`src/rtl/mem_arb_pkg.sv`:
```
// Shared types and widths for the two-port RAM access arbiter.
package mem_arb_pkg;

   localparam int ADDR_W          = 16;
   localparam int DATA_W          = 8;
   localparam int MEM_LATENCY_DEF = 3;

   typedef enum logic [1:0] {
      ST_IDLE  = 2'd0,
      ST_ISSUE = 2'd1,
      ST_WAIT  = 2'd2,
      ST_ACK   = 2'd3
   } state_e;

endpackage

```
`src/rtl/mem_access_arbiter_arb2_rr.sv`:
```
// Two-request grant logic: a lone requester always wins; on a tie the pointer
// (or port 0 in fixed mode) decides. One-hot grant, purely combinational.
module arb2_rr (
   input  logic [1:0] req_i,
   input  logic       ptr_i,
   input  logic       fixed_i,
   output logic [1:0] gnt_o
);

   always_comb begin
      gnt_o = req_i;
      if (&req_i) begin
         gnt_o = (fixed_i || !ptr_i) ? 2'b01 : 2'b10;
      end
   end

endmodule

```
`src/rtl/mem_access_arbiter.sv`:
```
// Shares one tick-driven single-port RAM between two requesters, one transaction
// at a time: IDLE (arbitrate/latch) -> ISSUE (tick) -> WAIT (latency) -> ACK.
module mem_access_arbiter
   import mem_arb_pkg::*;
#(
   parameter int MEM_LATENCY    = MEM_LATENCY_DEF,
   parameter bit FIXED_PRIORITY = 1'b0
) (
   input  logic              Clock,
   input  logic              Reset,
   input  logic              Req0,
   input  logic              We0,
   input  logic [ADDR_W-1:0] Addr0,
   input  logic [DATA_W-1:0] Wdata0,
   output logic              Ack0,
   input  logic              Req1,
   input  logic              We1,
   input  logic [ADDR_W-1:0] Addr1,
   input  logic [DATA_W-1:0] Wdata1,
   output logic              Ack1,
   output logic [DATA_W-1:0] Rdata,
   output logic              Busy,
   output logic [ADDR_W-1:0] Mem_Address,
   output logic [DATA_W-1:0] Mem_DataIn,
   output logic              Mem_WE,
   output logic              Mem_OE,
   output logic              Mem_Tick,
   input  logic [DATA_W-1:0] Mem_DataOut
);

   // Counter only ever holds MEM_LATENCY-1 down to 1.
   localparam int              CNT_W    = (MEM_LATENCY > 1) ? $clog2(MEM_LATENCY) : 1;
   localparam logic [CNT_W-1:0] CNT_LOAD = CNT_W'(MEM_LATENCY - 1);

   state_e              state_q, state_d;
   logic [CNT_W-1:0]    cnt_q, cnt_d;
   logic                ptr_q, ptr_d;
   logic                gnt_q, gnt_d;
   logic [ADDR_W-1:0]   addr_q, addr_d;
   logic [DATA_W-1:0]   din_q, din_d;
   logic                we_q, we_d;
   logic                oe_q, oe_d;
   logic [1:0]          req;
   logic [1:0]          gnt_oh;

   assign req = {Req1, Req0};

   arb2_rr u_arb (
      .req_i   (req),
      .ptr_i   (ptr_q),
      .fixed_i (FIXED_PRIORITY),
      .gnt_o   (gnt_oh)
   );

   always_ff @(posedge Clock) begin
      if (Reset) begin
         state_q <= ST_IDLE;
      end else begin
         state_q <= state_d;
      end
   end

   always_comb begin
      state_d = state_q;
      case (state_q)
         ST_IDLE:  if (|req) state_d = ST_ISSUE;
         ST_ISSUE: state_d = (MEM_LATENCY == 1) ? ST_ACK : ST_WAIT;
         ST_WAIT:  if (cnt_q == CNT_W'(1)) state_d = ST_ACK;
         ST_ACK:   state_d = ST_IDLE;
         default:  state_d = ST_IDLE;
      endcase
   end

   // RAM fields are captured only when leaving IDLE, so they stay stable through ACK.
   always_comb begin
      cnt_d  = cnt_q;
      ptr_d  = ptr_q;
      gnt_d  = gnt_q;
      addr_d = addr_q;
      din_d  = din_q;
      we_d   = we_q;
      oe_d   = oe_q;
      case (state_q)
         ST_IDLE: begin
            if (|req) begin
               gnt_d  = gnt_oh[1];
               addr_d = gnt_oh[1] ? Addr1  : Addr0;
               din_d  = gnt_oh[1] ? Wdata1 : Wdata0;
               we_d   = gnt_oh[1] ? We1    : We0;
               oe_d   = gnt_oh[1] ? !We1   : !We0;
            end
         end
         ST_ISSUE: cnt_d = CNT_LOAD;
         ST_WAIT:  cnt_d = cnt_q - CNT_W'(1);
         ST_ACK: begin
            if (!FIXED_PRIORITY) ptr_d = !gnt_q;
            we_d = 1'b0;
            oe_d = 1'b0;
         end
         default: ;
      endcase
   end

   always_ff @(posedge Clock) begin
      if (Reset) begin
         cnt_q  <= '0;
         ptr_q  <= 1'b0;
         gnt_q  <= 1'b0;
         addr_q <= '0;
         din_q  <= '0;
         we_q   <= 1'b0;
         oe_q   <= 1'b0;
      end else begin
         cnt_q  <= cnt_d;
         ptr_q  <= ptr_d;
         gnt_q  <= gnt_d;
         addr_q <= addr_d;
         din_q  <= din_d;
         we_q   <= we_d;
         oe_q   <= oe_d;
      end
   end

   assign Mem_Address = addr_q;
   assign Mem_DataIn  = din_q;
   assign Mem_WE      = we_q;
   assign Mem_OE      = oe_q;

   // The RAM output register keeps stale data across writes, so gate it to reads.
   always_comb begin
      Mem_Tick = (state_q == ST_ISSUE);
      Busy     = (state_q != ST_IDLE);
      Ack0     = (state_q == ST_ACK) && !gnt_q;
      Ack1     = (state_q == ST_ACK) &&  gnt_q;
      Rdata    = '0;
      if ((state_q == ST_ACK) && !we_q) Rdata = Mem_DataOut;
   end

endmodule

```
`config.mk`:
```
export PLATFORM = ihp-sg13g2
export DESIGN_NAME = mem_access_arbiter
export DESIGN_NICKNAME = d
export VERILOG_FILES = /design/src/rtl/mem_arb_pkg.sv /design/src/rtl/mem_access_arbiter_arb2_rr.sv /design/src/rtl/mem_access_arbiter.sv
export SDC_FILE = /design/constraint.sdc
export NUM_CORES = 1
export LEC_CHECK = 0
export BUFFER_PORTS_ARGS = -buffer_cell sg13g2_buf_2
export CAP_MARGIN = 10
export CORE_MARGIN = 22
export CORE_UTILIZATION = 44
export CTS_BUF_LIST = sg13g2_buf_4 sg13g2_buf_8 sg13g2_buf_16
export DETAILED_ROUTE_END_ITERATION = 10
export PLACE_DENSITY = 0.88
export SKIP_CTS_REPAIR_TIMING = 1
export SLEW_MARGIN = 20
export SYNTH_ARGS = -nofsm -noshare
export SYNTH_HDL_FRONTEND = slang
export SYNTH_HIERARCHICAL = 1
export SYNTH_SLANG_ARGS = --single-unit
```
`constraint.sdc`:
```
create_clock -name Clock -period 1.1 [get_ports Clock]
set_input_delay 0.055 -clock Clock [delete_from_list [all_inputs] [get_ports Clock]]
set_output_delay 0.055 -clock Clock [all_outputs]
set_load 0.02 [all_outputs]
```
==> impl_summary.log, run 1 <==
INFO  metric antenna_cells = 0
INFO  metric tapcell.inserted = 0
INFO  metric yosys_warnings = 4
INFO  metric clock_tree.htree_level_count = 3
INFO  metric io_buffer_count = 99
INFO  metric vias_in_the_first_global_route = 1,691
INFO  metric irDropWorstVdd = 4.496 mV
INFO  metric clk-insertion-delay-late = 220 ps
INFO  metric maxSlewHeadroom = 90.47%
INFO  metric cp_max_fo = 8
INFO  metric finalInstanceArea = 4716 um^2
INFO  metric power = 0.003245 W
INFO  metric globalRoute.totalOverflow = 0
INFO  metric worst_r2r_startpoint = ptr_q
INFO  metric whs_path_depth = 2
INFO  metric clockBufferDepth = 2
INFO  metric initial_core_util = 44.78%
INFO  metric layout_worst_path_cycle_share = 91.70%
INFO  metric final_antenna_net_count = 0
INFO  metric numPlacedInstances = 328
INFO  metric clock_skew = 2.800 ps
INFO  metric critical_register_to_register_path_endpoint = Mem_Address[11]
INFO  metric design.core.area = 7679 um^2
INFO  metric critPathKind = register to register
INFO  metric cts.sinks = 32
INFO  metric grt_max_degree = 9
INFO  metric leakage = 212.1 nW
INFO  metric maxSlewViolCount = 0
INFO  metric vias = 1,637
INFO  metric clock.fmax = 0.9913 GHz
INFO  metric drv_fanout = 0
INFO  metric gp_congestion = 0.6251
INFO  metric route.detailed.vias_per_inst = 4.858
INFO  metric crit_required = 1200 ps
INFO  metric worstSetupEndpointType = register
INFO  metric wire_length_of_the_first_global_routing_pass = 11,810 um
INFO  metric fillCellCount = 416
INFO  metric io_count = 100
INFO  metric reg2reg_depth = 7
INFO  metric postSynthCellCount = 189
INFO  metric crit_path_cell_trace = nand2b_1 -> a21oi_2 -> buf_8 -> buf_1 -> mux2_1 -> nor2_2 -> nor3_2
INFO  metric detailedRoute.firstIterationViolations = 116
INFO  metric placement_rows = 23
INFO  metric root_buffer = sg13g2_buf_4
INFO  metric rsz0062_at_grt = false
INFO  metric post_layout_instance_count_excluding_filler_cells = 337
INFO  metric timing.critical_path.from_type = register
INFO  metric powerDensity = 688.1 nW/um^2
INFO  metric final-hold-violation-count = 0
INFO  metric transition_at_the_pin_with_the_smallest_max_transition_slack = 239.0 ps
INFO  metric drt_pre_antenna_iters = 4
INFO  metric cpMaxStageDelayCell = sg13g2_dfrbpq_1
INFO  metric mean_instance_size_in_the_synthesized_netlist = 18.19 um^2
INFO  metric post_drt_wl_per_cell = 24.10 um
INFO  metric dpl-instance-area = 4554 um^2
INFO  metric post_route_core_utilization = 61.41%
INFO  metric fp.dieArea = 17,530 um^2
INFO  metric drc = 0
INFO  metric holdPathEnd = Mem_Address[10]
INFO  metric maxCapViolCount = 0
INFO  metric final_layout_size_suffix_gt1_share = 48.96%
INFO  metric worst_hold_startpoint = Reset
INFO  metric syn-cell-area = 3438 um^2
INFO  metric cts_made_buffers = 9
INFO  metric hold_slack = 52.99 ps
INFO  metric min_path_type = primary input to register
INFO  metric number_of_antenna_violations_at_the_first_check_in_global_routing = 0
INFO  metric cts_tree = built
INFO  metric grt_use_total = 6.282%
INFO  metric setup-violations-final = 0
INFO  metric critical-path-max-stage-delay = 190 ps
INFO  metric status = complete, no violations
INFO  metric die_y = 132.4 um
INFO  metric postRouteWirelength = 8121 um
INFO  metric area_growth = 37.15%
INFO  metric hpwlAfterDp = 6957 um
INFO  metric final_critical_period = 1009 ps
INFO  metric cp.arrival = 1110 ps
INFO  metric rrSetupSlack = 90 ps
INFO  metric die_w = 132.4 um
INFO  metric cts.clk_slew.worst_paths = 40 ps
INFO  metric fin_nets = 401
-- sequential cells by signal, indices dropped and copies added, names as in the netlist --
name,flops
Mem_Address,16
gnt_q,1
Mem_OE,1
state_q,2
cnt_q,2
ptr_q,1
Mem_DataIn,8
Mem_WE,1
-- how the worst max path moves through the flow --
stage,cells past startpoint,start,end,slack [ps]
floorplan,7,ptr_q,Mem_Address[14],120
global placement,6,ptr_q,Mem_OE,100
detailed placement,6,ptr_q,Mem_OE,50
CTS,5,state_q[1],Rdata[6],-90
global route,5,state_q[1],Rdata[1],5
finish,7,ptr_q,Mem_Address[11],90
-- power breakdown --
part | switching, W | internal (W)
Combinational | 0.000459 | 0.000381
Sequential | 0.0000612 | 0.00179
Clock | 0.000250 | 0.000298
-- cells in the final DEF, fill, tap and decap left out --
cell type,count
sg13g2_nor2b_1,1
sg13g2_a21oi_2,3
sg13g2_a21oi_1,3
sg13g2_and2_1,8
sg13g2_tiehi,32
sg13g2_a221oi_1,1
sg13g2_buf_4,11
sg13g2_nor3_2,18
sg13g2_buf_8,2
sg13g2_nand3_1,2
sg13g2_tielo,1
sg13g2_buf_2,105
sg13g2_nand2_1,2
sg13g2_dfrbpq_1,32
sg13g2_or2_1,1
sg13g2_inv_1,2
sg13g2_mux2_1,26
sg13g2_buf_1,13
sg13g2_xnor2_1,1
sg13g2_nand2_2,3
sg13g2_mux2_2,1
sg13g2_nor2_1,37
sg13g2_nor2_2,21
sg13g2_nand2b_1,2
sg13g2_nor3_1,7
sg13g2_or2_2,1
sg13g2_and3_1,1
-- per-stage QoR --
stage | setup TNS, ps | worst slack [ps]
after floorplan | 0 | 120.4
after global placement | 0 | 96.24
after detailed placement | 0 | 47.87
after CTS | -698.5 | -90.74
after global routing | 0 | 4.683
final | 0 | 91.25
-- cell type report --
type | instances | area (um^2) | area share [%]
repair buffers | 122 | 1123 | 23.82
clock buffers | 9 | 130.6 | 2.770
flip-flops and latches | 32 | 1568 | 33.24
inverters | 2 | 10.89 | 0.2309
tie cells | 33 | 239.5 | 5.079
multi-input cells | 139 | 1644 | 34.86
-- critical path: cells and delay by family, from the launching register on --
| kind | cells | cell delay [ps] |
|---|---|---|
| compound gates | 1 | 110 |
| buf+inv | 2 | 230 |
| flops | 1 | 190 |
| mux | 1 | 190 |
| simple gates | 3 | 170 |
-- per-layer routing --
layer   vias up  GRT usage [%]  wire length, um
Metal1      913              -                -
Metal2      714          17.27             4788
Metal3       10          8.911             3298
Metal4        0              0               34
Metal5        -              0                0
Note: power is estimated with default switching activity, not from simulation.
==> run 2, diff against run 1 <==
--- a/config.mk
+++ b/config.mk
@@ -8,10 +8,10 @@
 export BUFFER_PORTS_ARGS = -buffer_cell sg13g2_buf_2
 export CAP_MARGIN = 10
 export CORE_MARGIN = 22
-export CORE_UTILIZATION = 44
+export CORE_UTILIZATION = 35
 export CTS_BUF_LIST = sg13g2_buf_4 sg13g2_buf_8 sg13g2_buf_16
 export DETAILED_ROUTE_END_ITERATION = 10
-export PLACE_DENSITY = 0.88
+export PLACE_DENSITY = 0.74
 export SKIP_CTS_REPAIR_TIMING = 1
 export SLEW_MARGIN = 20
 export SYNTH_ARGS = -nofsm -noshare
==> run 2 against run 1 <==
Against the previous run:
- clock power grew 0.7%
- clock skew is essentially flat
- core utilization shrank 12 points
- via count shrank 2.3%
- sequential power is essentially flat
- register-to-register slack is essentially flat
- critical path type is now register to output port
- largest cell class unchanged
==> impl_summary.log, run 2 (synthesis results as in run 1) <==
INFO  metric number_of_antenna_violations_at_the_first_check_in_global_routing = 0
INFO  metric post_layout_instance_count_excluding_filler_cells = 338
INFO  metric clock_tree.htree_level_count = 3
INFO  metric cp.arrival = 960 ps
INFO  metric final-hold-violation-count = 0
INFO  metric setup-violations-final = 0
INFO  metric detailedRoute.firstIterationViolations = 84
INFO  metric globalRoute.totalOverflow = 0
INFO  metric critPathKind = register to output port
INFO  metric timing.critical_path.from_type = register
INFO  metric final_common_cell = sg13g2_buf_2
INFO  metric min_path_type = primary input to register
INFO  metric startpoint = state_q[1]
INFO  metric clock.fmax = 0.9876 GHz
INFO  metric reg2reg_depth = 7
INFO  metric die_w = 143.1 um
INFO  metric leakage = 332.3 nW
INFO  metric register_area = 1568 um^2
INFO  metric final_critical_period = 1013 ps
INFO  metric final_layout_size_suffix_gt1_share = 49.41%
INFO  metric irDropWorstVdd = 5.811 mV
INFO  metric drc = 0
INFO  metric die_y = 143.1 um
INFO  metric maxSlewHeadroom = 92.28%
INFO  metric cts.clk_slew.worst_paths = 40 ps
INFO  metric layout_setup_ws = 87.48 ps
INFO  metric cts.sinks = 32
INFO  metric io_buffer_count = 99
INFO  metric grt_max_degree = 9
INFO  metric hpwlAfterDp = 7214 um
INFO  metric largest_register_ff_count = 16
INFO  metric root_buffer = sg13g2_buf_4
INFO  metric area_growth = 39.16%
INFO  metric gp_congestion = 0.5718
INFO  metric post_drt_wl_per_cell = 25.05 um
INFO  metric worst_hold_startpoint = Reset
INFO  metric status = complete, no violations
INFO  metric hold_slack = 44.50 ps
INFO  metric design.core.area = 9718 um^2
INFO  metric crit_required = 1040 ps
INFO  metric wire_length_of_the_first_global_routing_pass = 12,180 um
INFO  metric critical_register_to_register_path_endpoint = Mem_Address[9]
INFO  metric maxSlewViolCount = 0
INFO  metric numPlacedInstances = 327
INFO  metric worstSetupEndpointType = output port
INFO  metric fin_nets = 402
INFO  metric clk-insertion-delay-late = 220 ps
INFO  metric holdPathEnd = Mem_Address[5]
INFO  metric clock_skew = 2.873 ps
INFO  metric cts_made_buffers = 9
INFO  metric transition_at_the_pin_with_the_smallest_max_transition_slack = 193.5 ps
INFO  metric placement_rows = 26
INFO  metric rrSetupSlack = 100 ps
INFO  metric layout_common_cells = sg13g2_buf_2 (102), sg13g2_nor2_1 (38), sg13g2_dfrbpq_1 (32), sg13g2_tiehi (32), sg13g2_mux2_1 (26)
INFO  metric vias = 1,599
INFO  metric power = 0.003308 W
INFO  metric vias_in_the_first_global_route = 1,719
INFO  metric maxCapViolCount = 0
INFO  metric cts_tree = built
INFO  metric fillCellCount = 591
INFO  metric clockBufferDepth = 2
INFO  metric postRouteWirelength = 8467 um
INFO  metric powerDensity = 691.3 nW/um^2
INFO  metric cp_max_fo = 8
INFO  metric io_count = 100
INFO  metric post_route_core_utilization = 49.23%
INFO  metric fp.dieArea = 20,480 um^2
INFO  metric layout_worst_path_cycle_share = 92.05%
INFO  metric rsz0062_at_grt = false
INFO  metric antenna_cells = 0
INFO  metric drt_pre_antenna_iters = 4
INFO  metric tapcell.inserted = 0
INFO  metric post-place-ws = 21.58 ps
INFO  metric final_antenna_net_count = 0
INFO  metric grt_use_total = 5.683%
INFO  metric multi_input_area = 1640 um^2
INFO  metric initial_core_util = 35.38%
INFO  metric route.detailed.vias_per_inst = 4.731
INFO  metric drv_fanout = 0
INFO  metric whs_path_depth = 2
INFO  metric worst_r2r_startpoint = ptr_q
run 2: final cells by class:
cell class	count	share of cell area (%)
multi-input combinational	139	34.28
timing repair buffer	123	24.99
inverter	2	0.2275
tie	33	5.006
sequential	32	32.76
clock buffer	9	2.730
run 2: worst max-delay path by stage:
| stage | cells past startpoint | slack (ps) | to |
|---|---|---|---|
| after floorplan | 7 | 120 | Mem_Address[14] |
| after global placement | 6 | 70 | Mem_Address[2] |
| after detailed placement | 6 | 20 | Mem_Address[6] |
| after CTS | 5 | -110 | Rdata[1] |
| after global routing | 5 | 7 | Rdata[1] |
| final | 5 | 90 | Rdata[1] |
run 2: report_power, final:
| group | internal (W) | switching [W] |
|---|---|---|
| registers | 0.00179 | 0.0000607 |
| logic | 0.000432 | 0.000467 |
| clock network | 0.000298 | 0.000255 |
| total | 0.00252 | 0.000783 |
run 2: stage by stage:
step                area [um^2]  TNS, ps
finish                     4785        0
global route               4785        0
CTS                        4730   -821.9
detailed placement         4600        0
global placement           4600        0
floorplan                  3663        0
run 2: worst max-delay path, stage by stage (launching register included):
cell and delay [ps]:
sg13g2_dfrbpq_1 190, sg13g2_buf_4 110, sg13g2_nand2_2 70, sg13g2_nor2_2 140
sg13g2_and2_1 130, sg13g2_buf_2 110
run 2: routing by layer:
| layer | GRT usage [%] | wire [um] | vias to the layer above |
|---|---|---|---|
| Metal2 | 14.72 | 4648 | 677 |
| Metal3 | 8.771 | 3793 | 4 |
| Metal5 | 0 | 0 | - |
| Metal4 | 0 | 25 | 0 |
| Metal1 | - | - | 918 |
==> run 3, diff against run 2 <==
--- a/config.mk
+++ b/config.mk
@@ -8,10 +8,10 @@
 export BUFFER_PORTS_ARGS = -buffer_cell sg13g2_buf_2
 export CAP_MARGIN = 10
 export CORE_MARGIN = 22
-export CORE_UTILIZATION = 35
+export CORE_UTILIZATION = 48
 export CTS_BUF_LIST = sg13g2_buf_4 sg13g2_buf_8 sg13g2_buf_16
 export DETAILED_ROUTE_END_ITERATION = 10
-export PLACE_DENSITY = 0.74
+export PLACE_DENSITY = 0.91
 export SKIP_CTS_REPAIR_TIMING = 1
 export SLEW_MARGIN = 20
 export SYNTH_ARGS = -nofsm -noshare
==> constraint.sdc (replaced) <==
create_clock -name Clock -period 1.09 [get_ports Clock]
set_input_delay 0.0545 -clock Clock [delete_from_list [all_inputs] [get_ports Clock]]
set_output_delay 0.0545 -clock Clock [all_outputs]
set_load 0.02 [all_outputs]
==> run 3 against run 2 <==
Against the previous run:
- cell count fell by 0.89%
- clock skew grew 1.2 ps
- combinational power fell by 5.6%
- clock power increased by 1%
- worst setup slack got worse by 31 ps
- power is 0.72% lower
- via count grew 2.6%
- routed wire length fell by 3.5%
- critical path depth did not move
- core utilization rose by 18 points
==> impl_summary.log, run 3 (synthesis results as in run 1) <==
INFO  metric maxCapViolCount = 0
INFO  metric tapcell.inserted = 0
INFO  metric final-hold-violation-count = 0
INFO  metric tns = 0 ps
INFO  metric hpwlAfterDp = 6936 um
INFO  metric worst_hold_startpoint = Reset
INFO  metric area_growth = 37.41%
INFO  metric final_antenna_net_count = 0
INFO  metric initial_core_util = 48.94%
INFO  metric rrSetupSlack = 80 ps
INFO  metric cp_max_fo = 8
INFO  metric fp.dieArea = 16,550 um^2
INFO  metric rsz0062_at_grt = true
INFO  metric multi_input_area = 1640 um^2
INFO  metric grt_use_total = 6.869%
INFO  metric layout_setup_ws = 56.68 ps
INFO  metric drt_pre_antenna_iters = 4
INFO  metric io_buffer_count = 99
INFO  metric whs_path_depth = 2
INFO  metric maxSlewViolCount = 0
INFO  metric final_critical_period = 1033 ps
INFO  metric fillCellCount = 349
INFO  metric post_layout_instance_count_excluding_filler_cells = 335
INFO  metric powerDensity = 695.0 nW/um^2
INFO  metric root_buffer = sg13g2_buf_4
INFO  metric layout_common_cells = sg13g2_buf_2 (102), sg13g2_nor2_1 (38), sg13g2_dfrbpq_1 (32), sg13g2_tiehi (32), sg13g2_mux2_1 (26)
INFO  metric drc = 0
INFO  metric worstSetupEndpointType = output port
INFO  metric cts_tree = built
INFO  metric setup-violations-final = 0
INFO  metric post_drt_wl_per_cell = 24.38 um
INFO  metric status = complete, no violations
INFO  metric timing.critical_path.from_type = register
INFO  metric leakage = 177.7 nW
INFO  metric critPathKind = register to output port
INFO  metric cts.sinks = 32
INFO  metric cp.arrival = 980 ps
INFO  metric clock.fmax = 0.9678 GHz
INFO  metric clock_tree.htree_level_count = 3
INFO  metric clk-insertion-delay-late = 220 ps
INFO  metric placement_rows = 22
INFO  metric critical_register_to_register_path_endpoint = Mem_DataIn[5]
INFO  metric final_common_cell = sg13g2_buf_2
INFO  metric design.core.area = 7025 um^2
INFO  metric die_w = 128.6 um
INFO  metric crit_required = 1040 ps
INFO  metric reg2reg_depth = 7
INFO  metric maxSlewHeadroom = 89.35%
INFO  metric largest_register_ff_count = 16
INFO  metric irDropWorstVdd = 5.656 mV
INFO  metric numPlacedInstances = 326
INFO  metric cts.clk_slew.worst_paths = 40 ps
INFO  metric antenna_cells = 0
INFO  metric gp_congestion = 0.5627
INFO  metric fin_nets = 399
INFO  metric cts_made_buffers = 9
INFO  metric holdPathEnd = Mem_Address[8]
INFO  metric min_path_type = primary input to register
INFO  metric drv_fanout = 0
INFO  metric vias = 1,640
INFO  metric vias_in_the_first_global_route = 1,720
INFO  metric grt_max_degree = 9
INFO  metric post_route_core_utilization = 67.25%
INFO  metric detailedRoute.firstIterationViolations = 61
INFO  metric io_count = 100
INFO  metric post-place-ws = -0.7412 ps
INFO  metric wire_length_of_the_first_global_routing_pass = 11,960 um
INFO  metric layout_worst_path_cycle_share = 94.80%
INFO  metric worst_r2r_startpoint = ptr_q
INFO  metric postRouteWirelength = 8168 um
INFO  metric transition_at_the_pin_with_the_smallest_max_transition_slack = 267.0 ps
INFO  metric number_of_antenna_violations_at_the_first_check_in_global_routing = 0
INFO  metric clockBufferDepth = 2
INFO  metric die_y = 128.6 um
INFO  metric final_layout_size_suffix_gt1_share = 48.66%
INFO  metric route.detailed.vias_per_inst = 4.896
INFO  metric register_area = 1568 um^2
INFO  metric clock_skew = 4.042 ps
INFO  metric globalRoute.totalOverflow = 0
run 3: changes by cell type in the layout (fill, tap and decap cells not counted):
cell	previous run	this run
sg13g2_buf_4	14	11
sg13g2_buf_1	11	12
sg13g2_buf_8	5	4
run 3: worst max path at each step:
| stage | start | endpoint | slack (ps) |
|---|---|---|---|
| final | state_q[1] | Rdata[0] | 60 |
| after global placement | ptr_q | Mem_DataIn[2] | 70 |
| after CTS | state_q[1] | Rdata[0] | -130 |
| after floorplan | ptr_q | Mem_Address[14] | 110 |
| after global routing | state_q[1] | Rdata[0] | -20 |
| after detailed placement | ptr_q | Mem_DataIn[4] | -0.7 |
run 3: layout make-up:
class | count | area share [%]
Timing Repair Buffer | 120 | 24.04
Inverter | 2 | 0.2304
Sequential cell | 32 | 33.18
Tie cell | 33 | 5.069
Multi-Input combinational cell | 139 | 34.72
Clock buffer | 9 | 2.765
run 3: per-stage QoR:
stage / hold WS, ps / cell area (um^2) / total power (W)
after floorplan: 204.5 / 3663 / 0.002475
after global placement: 241.0 / 4552 / 0.002699
after detailed placement: 242.3 / 4552 / 0.002731
after CTS: 5.690 / 4683 / 0.003297
after global routing: 2.861 / 4725 / 0.003434
final: 17.14 / 4725 / 0.003284
run 3: metal layers:
metal,vias to the layer above,routed length (um),global-route usage (%)
Metal5,-,0,0
Metal3,14,3462,9.648
Metal1,910,-,-
Metal2,716,4634,19.08
Metal4,0,71,0
run 3: worst max-delay path, stage by stage, from the launching register on:
cell and delay [ps]:
sg13g2_dfrbpq_1 190, sg13g2_buf_4 120, sg13g2_nand2_2 70, sg13g2_nor2_2 150
sg13g2_and2_1 130, sg13g2_buf_2 100
run 3: report_power, final:
part	switching [W]	internal, W
clock network	0.000258	0.000301
registers	0.0000644	0.00181
logic	0.000465	0.000385
